`src/rtl/load_use_stall_ctrl.sv`:
```
// Load-use hazard controller beside ID: holds PC/IF-ID and bubbles ID/EX for LOAD_LAT cycles.
// Outputs are combinational on the current ID/EX view; flush aborts a stall, mem_busy freezes it.
module load_use_stall_ctrl #(
  parameter int unsigned     REG_AW      = 5,
  parameter int unsigned     OP_W        = 7,
  parameter logic [OP_W-1:0] LOAD_OP     = 7'b0000011,
  parameter int unsigned     LOAD_LAT    = 1,
  parameter bit              ZERO_EXEMPT = 1'b1,
  parameter int unsigned     CNT_W       = 16
) (
  input  logic              CLK,
  input  logic              clear,
  input  logic              id_valid,
  input  logic [REG_AW-1:0] rs1,
  input  logic [REG_AW-1:0] rs2,
  input  logic              rs1_used,
  input  logic              rs2_used,
  input  logic              ex_valid,
  input  logic [OP_W-1:0]   ex_op,
  input  logic [REG_AW-1:0] ex_rd,
  input  logic              flush,
  input  logic              mem_busy,
  output logic              pc_hold,
  output logic              ifid_hold,
  output logic              idex_bubble,
  output logic              stalling,
  output logic [CNT_W-1:0]  bubble_count
);

  typedef enum logic [0:0] {
    IDLE  = 1'b0,
    STALL = 1'b1
  } state_t;

  // The first bubble is issued from IDLE, so STALL covers the remaining LOAD_LAT-1 cycles.
  localparam logic [3:0] REM_INIT = (LOAD_LAT > 1) ? 4'(LOAD_LAT - 2) : 4'd0;
  localparam logic [CNT_W-1:0] CNT_ONE = {{(CNT_W-1){1'b0}}, 1'b1};

  state_t           state_q, state_d;
  logic [3:0]       rem_q, rem_d;
  logic [CNT_W-1:0] bubble_count_q, bubble_count_d;

  logic ex_is_load;
  logic ex_rd_exempt;
  logic rs1_match;
  logic rs2_match;
  logic hazard;

  always_comb begin
    ex_is_load   = (ex_op == LOAD_OP);
    ex_rd_exempt = ZERO_EXEMPT && (ex_rd == '0);
    rs1_match    = rs1_used && (rs1 == ex_rd);
    rs2_match    = rs2_used && (rs2 == ex_rd);
    hazard       = id_valid && ex_valid && ex_is_load && !ex_rd_exempt
                   && (rs1_match || rs2_match);
  end

  always_comb begin
    idex_bubble = 1'b0;
    if (!flush && !mem_busy) begin
      idex_bubble = ((state_q == IDLE) && hazard) || (state_q == STALL);
    end
    pc_hold   = mem_busy || idex_bubble;
    ifid_hold = mem_busy || idex_bubble;
    stalling  = (state_q == STALL);
  end

  always_comb begin
    state_d = state_q;
    rem_d   = rem_q;
    if (flush) begin
      state_d = IDLE;
      rem_d   = 4'd0;
    end else if (!mem_busy) begin
      unique case (state_q)
        IDLE: begin
          // With LOAD_LAT==1 the bubble now in EX clears the hazard by itself.
          if (hazard && (LOAD_LAT > 1)) begin
            state_d = STALL;
            rem_d   = REM_INIT;
          end
        end
        STALL: begin
          if (rem_q == 4'd0) begin
            state_d = IDLE;
          end else begin
            rem_d = rem_q - 4'd1;
          end
        end
        default: begin
          state_d = IDLE;
          rem_d   = 4'd0;
        end
      endcase
    end
  end

  always_comb begin
    bubble_count_d = bubble_count_q;
    if (idex_bubble && (bubble_count_q != '1)) begin
      bubble_count_d = bubble_count_q + CNT_ONE;
    end
  end

  always_ff @(posedge CLK or posedge clear) begin
    if (clear) begin
      state_q        <= IDLE;
      rem_q          <= 4'd0;
      bubble_count_q <= '0;
    end else begin
      state_q        <= state_d;
      rem_q          <= rem_d;
      bubble_count_q <= bubble_count_d;
    end
  end

  assign bubble_count = bubble_count_q;

endmodule

```
`config.mk`:
```
export PLATFORM = ihp-sg13g2
export DESIGN_NAME = load_use_stall_ctrl
export DESIGN_NICKNAME = d
export VERILOG_FILES = /design/src/rtl/load_use_stall_ctrl.sv
export SDC_FILE = /design/constraint.sdc
export NUM_CORES = 1
export LEC_CHECK = 0
export BUFFER_PORTS_ARGS = -buffer_cell sg13g2_buf_2
export CORE_MARGIN = 20
export CORE_UTILIZATION = 49
export DETAILED_ROUTE_END_ITERATION = 16
export PLACE_DENSITY = 0.8
export SYNTH_ARGS = -nofsm -noshare
export SYNTH_HDL_FRONTEND = slang
export SYNTH_SLANG_ARGS = --single-unit
```
`constraint.sdc`:
```
create_clock -name CLK -period 1.6 [get_ports CLK]
set_input_delay 0.16 -clock CLK [delete_from_list [all_inputs] [get_ports CLK]]
set_output_delay 0.16 -clock CLK [all_outputs]
set_load 0.01 [all_outputs]
```
==> flow_metrics.py, run 1 <==
metrics = {
    "worst_setup_path": {
        "cp_max_fo": 7,
        "r2r_slack_ns": 0.20,
        "crit_required_ns": 1.44,
        "cp-end-kind": "output port",
        "cp_slowest_stage_delay_ns": 0.29,
        "worst-path-stages": 8,
        "critPathBufInv": 3,
        "worst_ep_arrival_time_ns": 1.29,
        "crit_path_start_kind": "primary input",
        "crit_top_cell": "buf_2",
        "cpLargestDelayFamily": "compound AO/OA/AOI/OAI gates",
        "crit_type": "primary input to output port",
        "ff2ff_path_depth": 6,
        "cp_cell_sequence": "buf_2 -> xor2_1 -> nor4_1 -> a22oi_1 -> o21ai_1 -> buf_2 -> nand2b_1 -> buf_2",
        "slowest_stage": "o21ai_1",
    },
    "cts": {
        "clkSlewWorstSetupHoldPaths_ns": 0.07,
        "cts_inserted_buffers": 5,
        "clock-sinks": 21,
        "clk-insertion-delay-late_ns": 0.20,
        "clockRootBuffer": "buf_2",
        "htreeDepth": 2,
        "tritoncts": "built",
        "holdBufCountCts": 0,
        "cts_resized": 0,
        "cts_setup_buffers": 0,
        "cts_buffer_depth": 2,
    },
    "timing": {
        "drv_fanout": 0,
        "fin_setup_tns_ns": 0,
        "hold_viol": 0,
        "setup_slack_ns": 0.153,
        "period_share": 0.904,
        "max_slew_margin": 0.871,
        "setup_viol": 0,
        "finalCriticalPeriod_ns": 1.45,
        "finalClockSkew_ns": 0.0107,
        "rsz0062_at_grt": "no",
        "max_freq_ghz": 0.691,
        "drv_slew": 0,
        "worst-slew-pin-transition_ns": 0.323,
    },
    "cells_and_area": {
        "drive_gt1_frac": 0.331,
        "fillCellCount": 201,
        "antennaDiodeCount": 0,
        "nets": 204,
        "fin_cells": 175,
        "syn2layout_area_growth_pct": 23.9,
    },
    "floorplanning": {
        "initial_core_util": 0.532,
        "ioPinCount": 50,
        "core_area_um2": 3920,
        "rows": 16,
        "die_w_um": 105,
        "taps": 0,
        "dieArea_um2": 11100,
        "die_h_um": 105,
    },
    "logic_synthesis": {
        "synthTopCellsByArea": "dfrbpq_1, xnor2_1, xor2_1",
        "synth_flop_cell": "dfrbpq_1",
        "syn-num-nets": 147,
        "synthTopCellsByCount": "dfrbpq_1, xnor2_1, nand3_1, xor2_1, nand4_1",
        "synth.avg_cell_area_um2": 17.8,
        "synth_cells": 117,
        "ys_seq_elements": 21,
        "yosysMostFrequentCell": "dfrbpq_1",
        "ys_seq_area_frac": 0.493,
        "synth_top_area_frac": 0.493,
        "yosysWarnings": 1,
        "synth_area_um2": 2080,
        "yosysTopAreaCell": "dfrbpq_1",
        "synth.distinct_cells": 25,
    },
    "route": {
        "dr_wl_metal3_mm": 2.12,
        "vias": 1005,
        "vias_per_cell": 5.74,
        "drt-pass1-iter-count": 4,
        "wl_per_cell_um": 25.1,
        "first_iter_violations": 52,
        "drc": 0,
        "drt-total-wl_mm": 4.39,
        "antenna_left": 0,
        "wl_metal4_um": 55,
        "wl_metal2_mm": 2.22,
    },
    "placed_design": {
        "placedCellCount": 167,
        "preCtsSetupSlack_ns": 0.0781,
        "post-dp-hpwl_mm": 3.68,
        "numPortBuffers": 49,
        "place_congestion": 0.626,
    },
    "job": {
        "maxCapViolations": 0,
    },
    "power_and_ir_drop": {
        "vdd_ir_drop_max_uv": 2610,
        "power.density_nw_per_um2": 366,
        "p_total_uw": 945,
        "leakage_nw": 96.7,
    },
    "grt": {
        "grt_pass1_vias": 1058,
        "overflow": 0,
        "grtUsageTotal": 0.0594,
        "antenna_found_initial": 0,
        "grt_pass1_wl_mm": 6.90,
        "grt_max_degree": 9,
    },
    "worst_hold_path": {
        "hold_path_class": "primary input to register",
        "whs_path_depth": 2,
    },
    "status": {
        "status": "finished clean",
    },
}
## routing by layer
metal / track usage / part of all wire / up-vias
Metal1: - / - / 533
Metal2: 0.144 / 0.51 / 458
Metal3: 0.0993 / 0.48 / 14
Metal4: 0 / 0.013 / 0
Metal5: 0 / 0 / -
## where the power goes
group | internal, mW | switching, mW
combinational | 0.0329 | 0.0278
sequential | 0.703 | 0.0000286
clock | 0.0681 | 0.113
total | 0.804 | 0.141
## per-stage QoR
stage / cell area (µm²) / hold WS [ns] / util
after floorplan: 2080 / 0.213 / -
after global placement: 2520 / 0.266 / 0.644
after detailed placement: 2520 / 0.266 / 0.644
after CTS: 2580 / 0.104 / 0.659
after global routing: 2580 / 0.0945 / 0.659
final: 2580 / 0.117 / 0.659
## final cells by class
type,instances,area [µm²],share of cell area
sequential,21,1030,0.398
inverter,5,27.2,0.0105
clock inverter,3,16.3,0.00632
multi-input combinational,88,989,0.383
clock buffer,5,45.4,0.0176
timing repair buffer,53,477,0.185
## layout by cell type (no fill, tap or decap)
| cell type | instances |
|---|---|
| and3_2 | 1 |
| nand4_1 | 8 |
| and2_1 | 7 |
| a21oi_1 | 3 |
| nand3_1 | 9 |
| nor4_1 | 5 |
| a21o_1 | 1 |
| nor2_1 | 5 |
| nor3_2 | 1 |
| nor3_1 | 3 |
| a22oi_1 | 1 |
| nor2b_1 | 1 |
| nand2_1 | 5 |
| inv_1 | 8 |
| mux2_1 | 2 |
| and3_1 | 3 |
| buf_1 | 2 |
| dfrbpq_1 | 21 |
| buf_2 | 56 |
| nand3b_1 | 1 |
| o21ai_1 | 2 |
| xor2_1 | 9 |
| xnor2_1 | 16 |
| nand2b_1 | 5 |
## sequential cells by signal, summed over array words and instances, names as in the netlist
signal / flops
stalling: 1
bubble_count: 16
rem_q: 4
## kinds of logic after synthesis
group                     Yosys count  synth area share
AOI/OAI and AO/OA                   7            0.0331
xor gates and xnor gates           25             0.174
buffers and inverters               8            0.0322
DFF                                21             0.493
muxes                               2            0.0174
and+or+nand+nor                    54             0.250
## final timing paths
check,start,endpoint
worst max register to register,bubble_count[1]$_DFFE_PP0P_,bubble_count[10]$_DFFE_PP0P_
worst max-delay path,ex_rd[1],pc_hold
worst min register to register,rem_q[3]$_DFFE_PP0P_,rem_q[3]$_DFFE_PP0P_
min in group asynchronous,clear,rem_q[0]$_DFFE_PP0P_
worst min-delay path,flush,rem_q[0]$_DFFE_PP0P_
max in group asynchronous,clear,bubble_count[13]$_DFFE_PP0P_
No activity file was read; power rests on OpenSTA's default activity.
==> run 2: changes to the inputs <==
==> constraint.sdc (replaced) <==
create_clock -name CLK -period 1.5 [get_ports CLK]
set_input_delay 0.15 -clock CLK [delete_from_list [all_inputs] [get_ports CLK]]
set_output_delay 0.15 -clock CLK [all_outputs]
set_load 0.01 [all_outputs]
==> run 2 against run 1 <==
Against the previous run:
- sequential power rose by 6.7%
- register-to-register slack worse by 0.03 ns
- first-iteration DRC count increased by 35%
- setup slack gained 0.014 ns
- cell area rose by 0.49%
- clock power grew 6%
- via count shrank 0.40%
- final cell count rose by 1.1%
- die area unchanged
- wire length fell by 0.59%
- core utilization is 0.32 points higher
- non-clock buffer count grew 2
- critical path type is now register to register
==> flow_metrics.py, run 2 (synthesized netlist as in run 1, its figures left out) <==
metrics = {
    "timing": {
        "finalCriticalPeriod_ns": 1.33,
        "fin_hold_ws_ns": 0.106,
        "max_freq_ghz": 0.750,
        "rsz0062_at_grt": "no",
        "hold_viol": 0,
        "max_slew_margin": 0.915,
        "drv_fanout": 0,
        "setup_viol": 0,
        "setup_slack_ns": 0.167,
        "fin_setup_tns_ns": 0,
        "worst-slew-pin-transition_ns": 0.213,
        "finalClockSkew_ns": 0.0125,
        "period_share": 0.889,
        "drv_slew": 0,
    },
    "route": {
        "antenna_left": 0,
        "wl_per_cell_um": 24.7,
        "wl_metal2_mm": 2.22,
        "drc": 0,
        "drt-total-wl_mm": 4.37,
        "vias_per_cell": 5.66,
        "wl_metal4_um": 97,
        "drt-pass1-iter-count": 4,
        "dr_wl_metal3_mm": 2.05,
        "first_iter_violations": 70,
        "vias": 1001,
    },
    "cts": {
        "cts_inserted_buffers": 5,
        "cts_resized": 0,
        "htreeDepth": 2,
        "clockRootBuffer": "buf_2",
        "holdBufCountCts": 0,
        "clock-sinks": 21,
        "cts_setup_buffers": 0,
        "tritoncts": "built",
        "clkSlewWorstSetupHoldPaths_ns": 0.07,
        "cts_buffer_depth": 2,
        "clk-insertion-delay-late_ns": 0.20,
    },
    "grt": {
        "overflow": 0,
        "grt_max_degree": 9,
        "grt_pass1_vias": 1041,
        "grt_pass1_wl_mm": 6.78,
        "antenna_found_initial": 0,
        "grtUsageTotal": 0.0585,
    },
    "floorplanning": {
        "ioPinCount": 50,
        "core_area_um2": 3920,
        "initial_core_util": 0.532,
        "die_w_um": 105,
        "taps": 0,
        "dieArea_um2": 11100,
        "rows": 16,
        "die_h_um": 105,
    },
    "cells_and_area": {
        "stdcell_area_um2": 2600,
        "drive_gt1_frac": 0.322,
        "syn2layout_area_growth_pct": 24.5,
        "largest_register_ffs": 16,
        "regArea_um2": 1030,
        "fillCellCount": 205,
        "fin_cells": 177,
        "antennaDiodeCount": 0,
        "multi_input_area_um2": 989,
        "final_cell_mix": "buf_2, dfrbpq_1, xnor2_1, xor2_1, nand3_1",
        "utilization": 0.663,
        "nets": 206,
        "layout_commonest_cell": "buf_2",
    },
    "power_and_ir_drop": {
        "net-switching-power_uw": 150,
        "p_total_mw": 1.01,
        "swShare": 0.149,
        "p_int_uw": 858,
        "power.density_nw_per_um2": 388,
        "leakage_nw": 96.4,
        "vdd_ir_drop_max_uv": 3480,
        "seqPwrFrac": 0.744,
        "p_clk_frac": 0.192,
        "pwr-share-comb": 0.064,
    },
    "worst_setup_path": {
        "ff2ff_path_depth": 6,
        "crit_type": "register to register",
        "critical_path.startpoint": "bubble_count[1]$_DFFE_PP0P_",
        "worst_ep_arrival_time_ns": 1.42,
        "cp-end-kind": "register",
        "cp_max_fo": 6,
        "crit_path_start_kind": "register",
        "crit_required_ns": 1.59,
        "r2r-start": "bubble_count[1]$_DFFE_PP0P_",
        "reg2reg_to": "bubble_count[10]$_DFFE_PP0P_",
        "r2r_slack_ns": 0.17,
    },
    "placed_design": {
        "place_area_um2": 2530,
        "post-dp-hpwl_mm": 3.64,
        "preCtsSetupSlack_ns": 0.128,
        "numPortBuffers": 49,
        "place_congestion": 0.620,
        "placedCellCount": 169,
    },
    "worst_hold_path": {
        "whs_path_depth": 2,
        "hold_path_class": "primary input to register",
        "holdCritStartpoint": "flush",
        "whs_endpoint": "rem_q[0]$_DFFE_PP0P_",
    },
    "status": {
        "status": "finished clean",
    },
    "job": {
        "maxCapViolations": 0,
    },
}
## run 2: cell count changes in the layout (fill, tap and decap cells not counted)
| cell | before | now |
|---|---|---|
| buf_2 | 56 | 55 |
| buf_1 | 2 | 5 |
## run 2: worst max-delay path: stages (launching register included)
cell	delay (ns)
dfrbpq_1	0.25
and3_1	0.14
and3_2	0.17
nand3_1	0.15
nor3_2	0.21
nand4_1	0.17
xnor2_1	0.12
## run 2: how the worst max path moves through the flow
stage,to,slack (ns),depth (start not counted)
after floorplan,bubble_count[10]$_DFFE_PP0P_,0.29,6
after global placement,bubble_count[10]$_DFFE_PP0P_,0.19,9
after detailed placement,bubble_count[10]$_DFFE_PP0P_,0.13,9
after CTS,bubble_count[14]$_DFFE_PP0P_,0.18,6
after global routing,bubble_count[14]$_DFFE_PP0P_,0.07,6
final,bubble_count[10]$_DFFE_PP0P_,0.17,6
## run 2: power by group through the flow
stage	sequential [mW]	clock [mW]	combinational (mW)
floorplan	0.764	0	0.0264
global placement	0.764	0	0.0618
detailed placement	0.764	0	0.0647
CTS	0.749	0.201	0.0648
global route	0.748	0.216	0.0707
finish	0.750	0.193	0.0645
## run 2: layout make-up
class / instances / share of cell area
Multi-Input combinational cell: 88 / 0.381
Sequential cell: 21 / 0.396
Timing Repair Buffer: 55 / 0.189
Clock inverter: 3 / 0.00629
Inverter: 5 / 0.0105
Clock buffer: 5 / 0.0175
## run 2: routing by layer
metal | vias to the layer above | GRT usage | part of all wire
Metal5 | - | 0 | 0
Metal4 | 0 | 0.000895 | 0.022
Metal3 | 21 | 0.0933 | 0.47
Metal2 | 444 | 0.147 | 0.51
Metal1 | 536 | - | -
==> run 3: changes to the inputs <==
--- a/config.mk
+++ b/config.mk
@@ -6,9 +6,9 @@
 export NUM_CORES = 1
 export LEC_CHECK = 0
 export BUFFER_PORTS_ARGS = -buffer_cell sg13g2_buf_2
-export CORE_MARGIN = 20
 export CORE_UTILIZATION = 49
 export DETAILED_ROUTE_END_ITERATION = 16
+export GPL_TIMING_DRIVEN = 0
 export PLACE_DENSITY = 0.8
 export SYNTH_ARGS = -nofsm -noshare
 export SYNTH_HDL_FRONTEND = slang
==> run 3 against run 2 <==
Against the previous run:
- clock power about the same
- count of clock-buffer cells in the layout is the same
- global-route usage grew 0.76 points
- first-iteration DRC count is 1.4% lower
- register-to-register slack got worse by 0.02 ns
- wire length increased by 3.1%
- setup slack worse by 0.087 ns
- critical endpoint is now pc_hold
- largest cell class unchanged
- largest power group unchanged
- highest routed layer unchanged
==> flow_metrics.py, run 3 (synthesized netlist as in run 1, its figures left out) <==
metrics = {
    "cells_and_area": {
        "syn2layout_area_growth_pct": 28.3,
        "final_cell_mix": "buf_2, dfrbpq_1, xnor2_1",
        "layout_commonest_cell": "buf_2",
        "stdcell_area_um2": 2670,
        "fillCellCount": 203,
        "drive_gt1_frac": 0.328,
        "largest_register_ffs": 16,
        "nets": 212,
        "antennaDiodeCount": 0,
    },
    "worst_setup_path": {
        "cpLargestDelayFamily": "buffers and inverters",
        "cp_max_fo": 8,
        "slowest_stage": "nor4_2",
        "crit_required_ns": 1.35,
        "worst-path-stages": 11,
        "cp_cell_sequence": "buf_2 -> xor2_1 -> nor4_2 -> a22oi_1 -> o21ai_1 -> buf_4 -> buf_8 -> buf_2 -> nand2b_1 -> buf_1 -> buf_2",
        "critPathBufInv": 6,
        "ff2ff_path_depth": 6,
        "crit_top_cell": "buf_2",
        "worst_ep_arrival_time_ns": 1.27,
        "cp-end-kind": "output port",
        "crit_type": "primary input to output port",
        "cp_slowest_stage_delay_ns": 0.15,
        "crit_path_start_kind": "primary input",
    },
    "timing": {
        "worst-slew-pin-transition_ns": 0.250,
        "fin_setup_tns_ns": 0,
        "drv_fanout": 0,
        "setup_viol": 0,
        "drv_slew": 0,
        "max_slew_margin": 0.900,
        "period_share": 0.946,
        "max_freq_ghz": 0.704,
        "hold_viol": 0,
        "finalCriticalPeriod_ns": 1.42,
        "finalClockSkew_ns": 0.00593,
    },
    "cts": {
        "clkSlewWorstSetupHoldPaths_ns": 0.07,
        "clock-sinks": 21,
        "clk-insertion-delay-late_ns": 0.20,
        "cts_buffer_depth": 2,
        "htreeDepth": 2,
        "tritoncts": "built",
        "holdBufCountCts": 0,
        "clockRootBuffer": "buf_2",
        "cts_inserted_buffers": 5,
    },
    "grt": {
        "overflow": 0,
        "grt_max_degree": 9,
        "grtUsageTotal": 0.0661,
        "grt_pass1_wl_mm": 6.95,
        "antenna_found_initial": 0,
        "grt_pass1_vias": 1027,
    },
    "floorplanning": {
        "die_w_um": 100,
        "dieArea_um2": 10000,
        "rows": 16,
        "initial_core_util": 0.532,
        "die_h_um": 100,
        "ioPinCount": 50,
        "taps": 0,
        "core_area_um2": 3920,
    },
    "power_and_ir_drop": {
        "p_int_uw": 859,
        "seqPwrFrac": 0.740,
        "leakage_nw": 91.4,
        "power.density_nw_per_um2": 379,
        "pwr-share-comb": 0.068,
        "swShare": 0.153,
        "p_clk_frac": 0.192,
        "vdd_ir_drop_max_uv": 3110,
        "net-switching-power_uw": 155,
    },
    "route": {
        "first_iter_violations": 69,
        "wl_per_cell_um": 24.6,
        "antenna_left": 0,
        "drc": 0,
        "drt-total-wl_mm": 4.50,
        "vias": 1045,
        "drt-pass1-iter-count": 4,
        "vias_per_cell": 5.71,
    },
    "status": {
        "status": "finished clean",
    },
    "worst_hold_path": {
        "whs_path_depth": 2,
        "hold_path_class": "primary input to register",
    },
    "placed_design": {
        "place_area_um2": 2560,
        "numPortBuffers": 49,
        "post-dp-hpwl_mm": 3.65,
        "place_congestion": 0.578,
    },
    "job": {
        "maxCapViolations": 0,
    },
}
==> run 3: worst paths after layout <==
kind | start | slack [ns] | end
setup / recovery | ex_rd[2] | 0.08 | pc_hold
hold / removal | flush | 0.1 | rem_q[0]$_DFFE_PP0P_
hold reg to reg | rem_q[3]$_DFFE_PP0P_ | 0.29 | rem_q[3]$_DFFE_PP0P_
max in group asynchronous | clear | 0.83 | bubble_count[13]$_DFFE_PP0P_
setup reg to reg | bubble_count[9]$_DFFE_PP0P_ | 0.15 | bubble_count[3]$_DFFE_PP0P_
min in group asynchronous | clear | 0.42 | rem_q[1]$_DFFE_PP0P_
==> run 3: cell type report <==
| type | count | area, µm² | area share |
|---|---|---|---|
| Sequential cell | 21 | 1030 | 0.385 |
| Multi-Input combinational cell | 88 | 1000 | 0.374 |
| Timing Repair Buffer | 58 | 512 | 0.191 |
| Clock buffer | 5 | 45.4 | 0.0170 |
| Buffer | 3 | 45.4 | 0.0170 |
| Inverter | 5 | 27.2 | 0.0102 |
| Clock inverter | 3 | 16.3 | 0.00611 |
==> run 3: what timing repair did <==
item | 4_1_cts | 5_1_grt
gates resized for setup | 1 | 2
setup endpoints to repair | 1 | 3
setup buffers | 0 | 5
pin swaps | 0 | 1
==> run 3: power groups by stage <==
stage,Clock [mW],Sequential [mW],Combinational [mW]
3_3_place_gp,0,0.764,0.0609
6_report,0.194,0.750,0.0693
4_1_cts,0.201,0.749,0.0676
3_5_place_dp,0,0.764,0.0675
5_1_grt,0.221,0.748,0.0744
2_1_floorplan,0,0.764,0.0264
==> run 3: routing by layer <==
layer   up-vias  part of all wire  wire, µm  track usage
Metal1      551                 -         -            -
Metal2      472              0.52      2360        0.168
Metal3       22              0.44      2000        0.104
Metal4        0             0.031       141            0
Metal5        -                 0         0            0
==> run 3: metrics by stage <==
step	total power [mW]	setup WS [ns]	hold WS (ns)	util	cells
after floorplan	0.791	0.290	0.203	-	117
after global placement	0.825	0.168	0.265	0.645	166
after detailed placement	0.832	-0.0383	0.274	0.653	170
after CTS	1.02	0.0181	0.0940	0.669	178
after global routing	1.04	-0.000292	0.0709	0.682	183
final	1.01	0.0806	0.0976	0.682	183
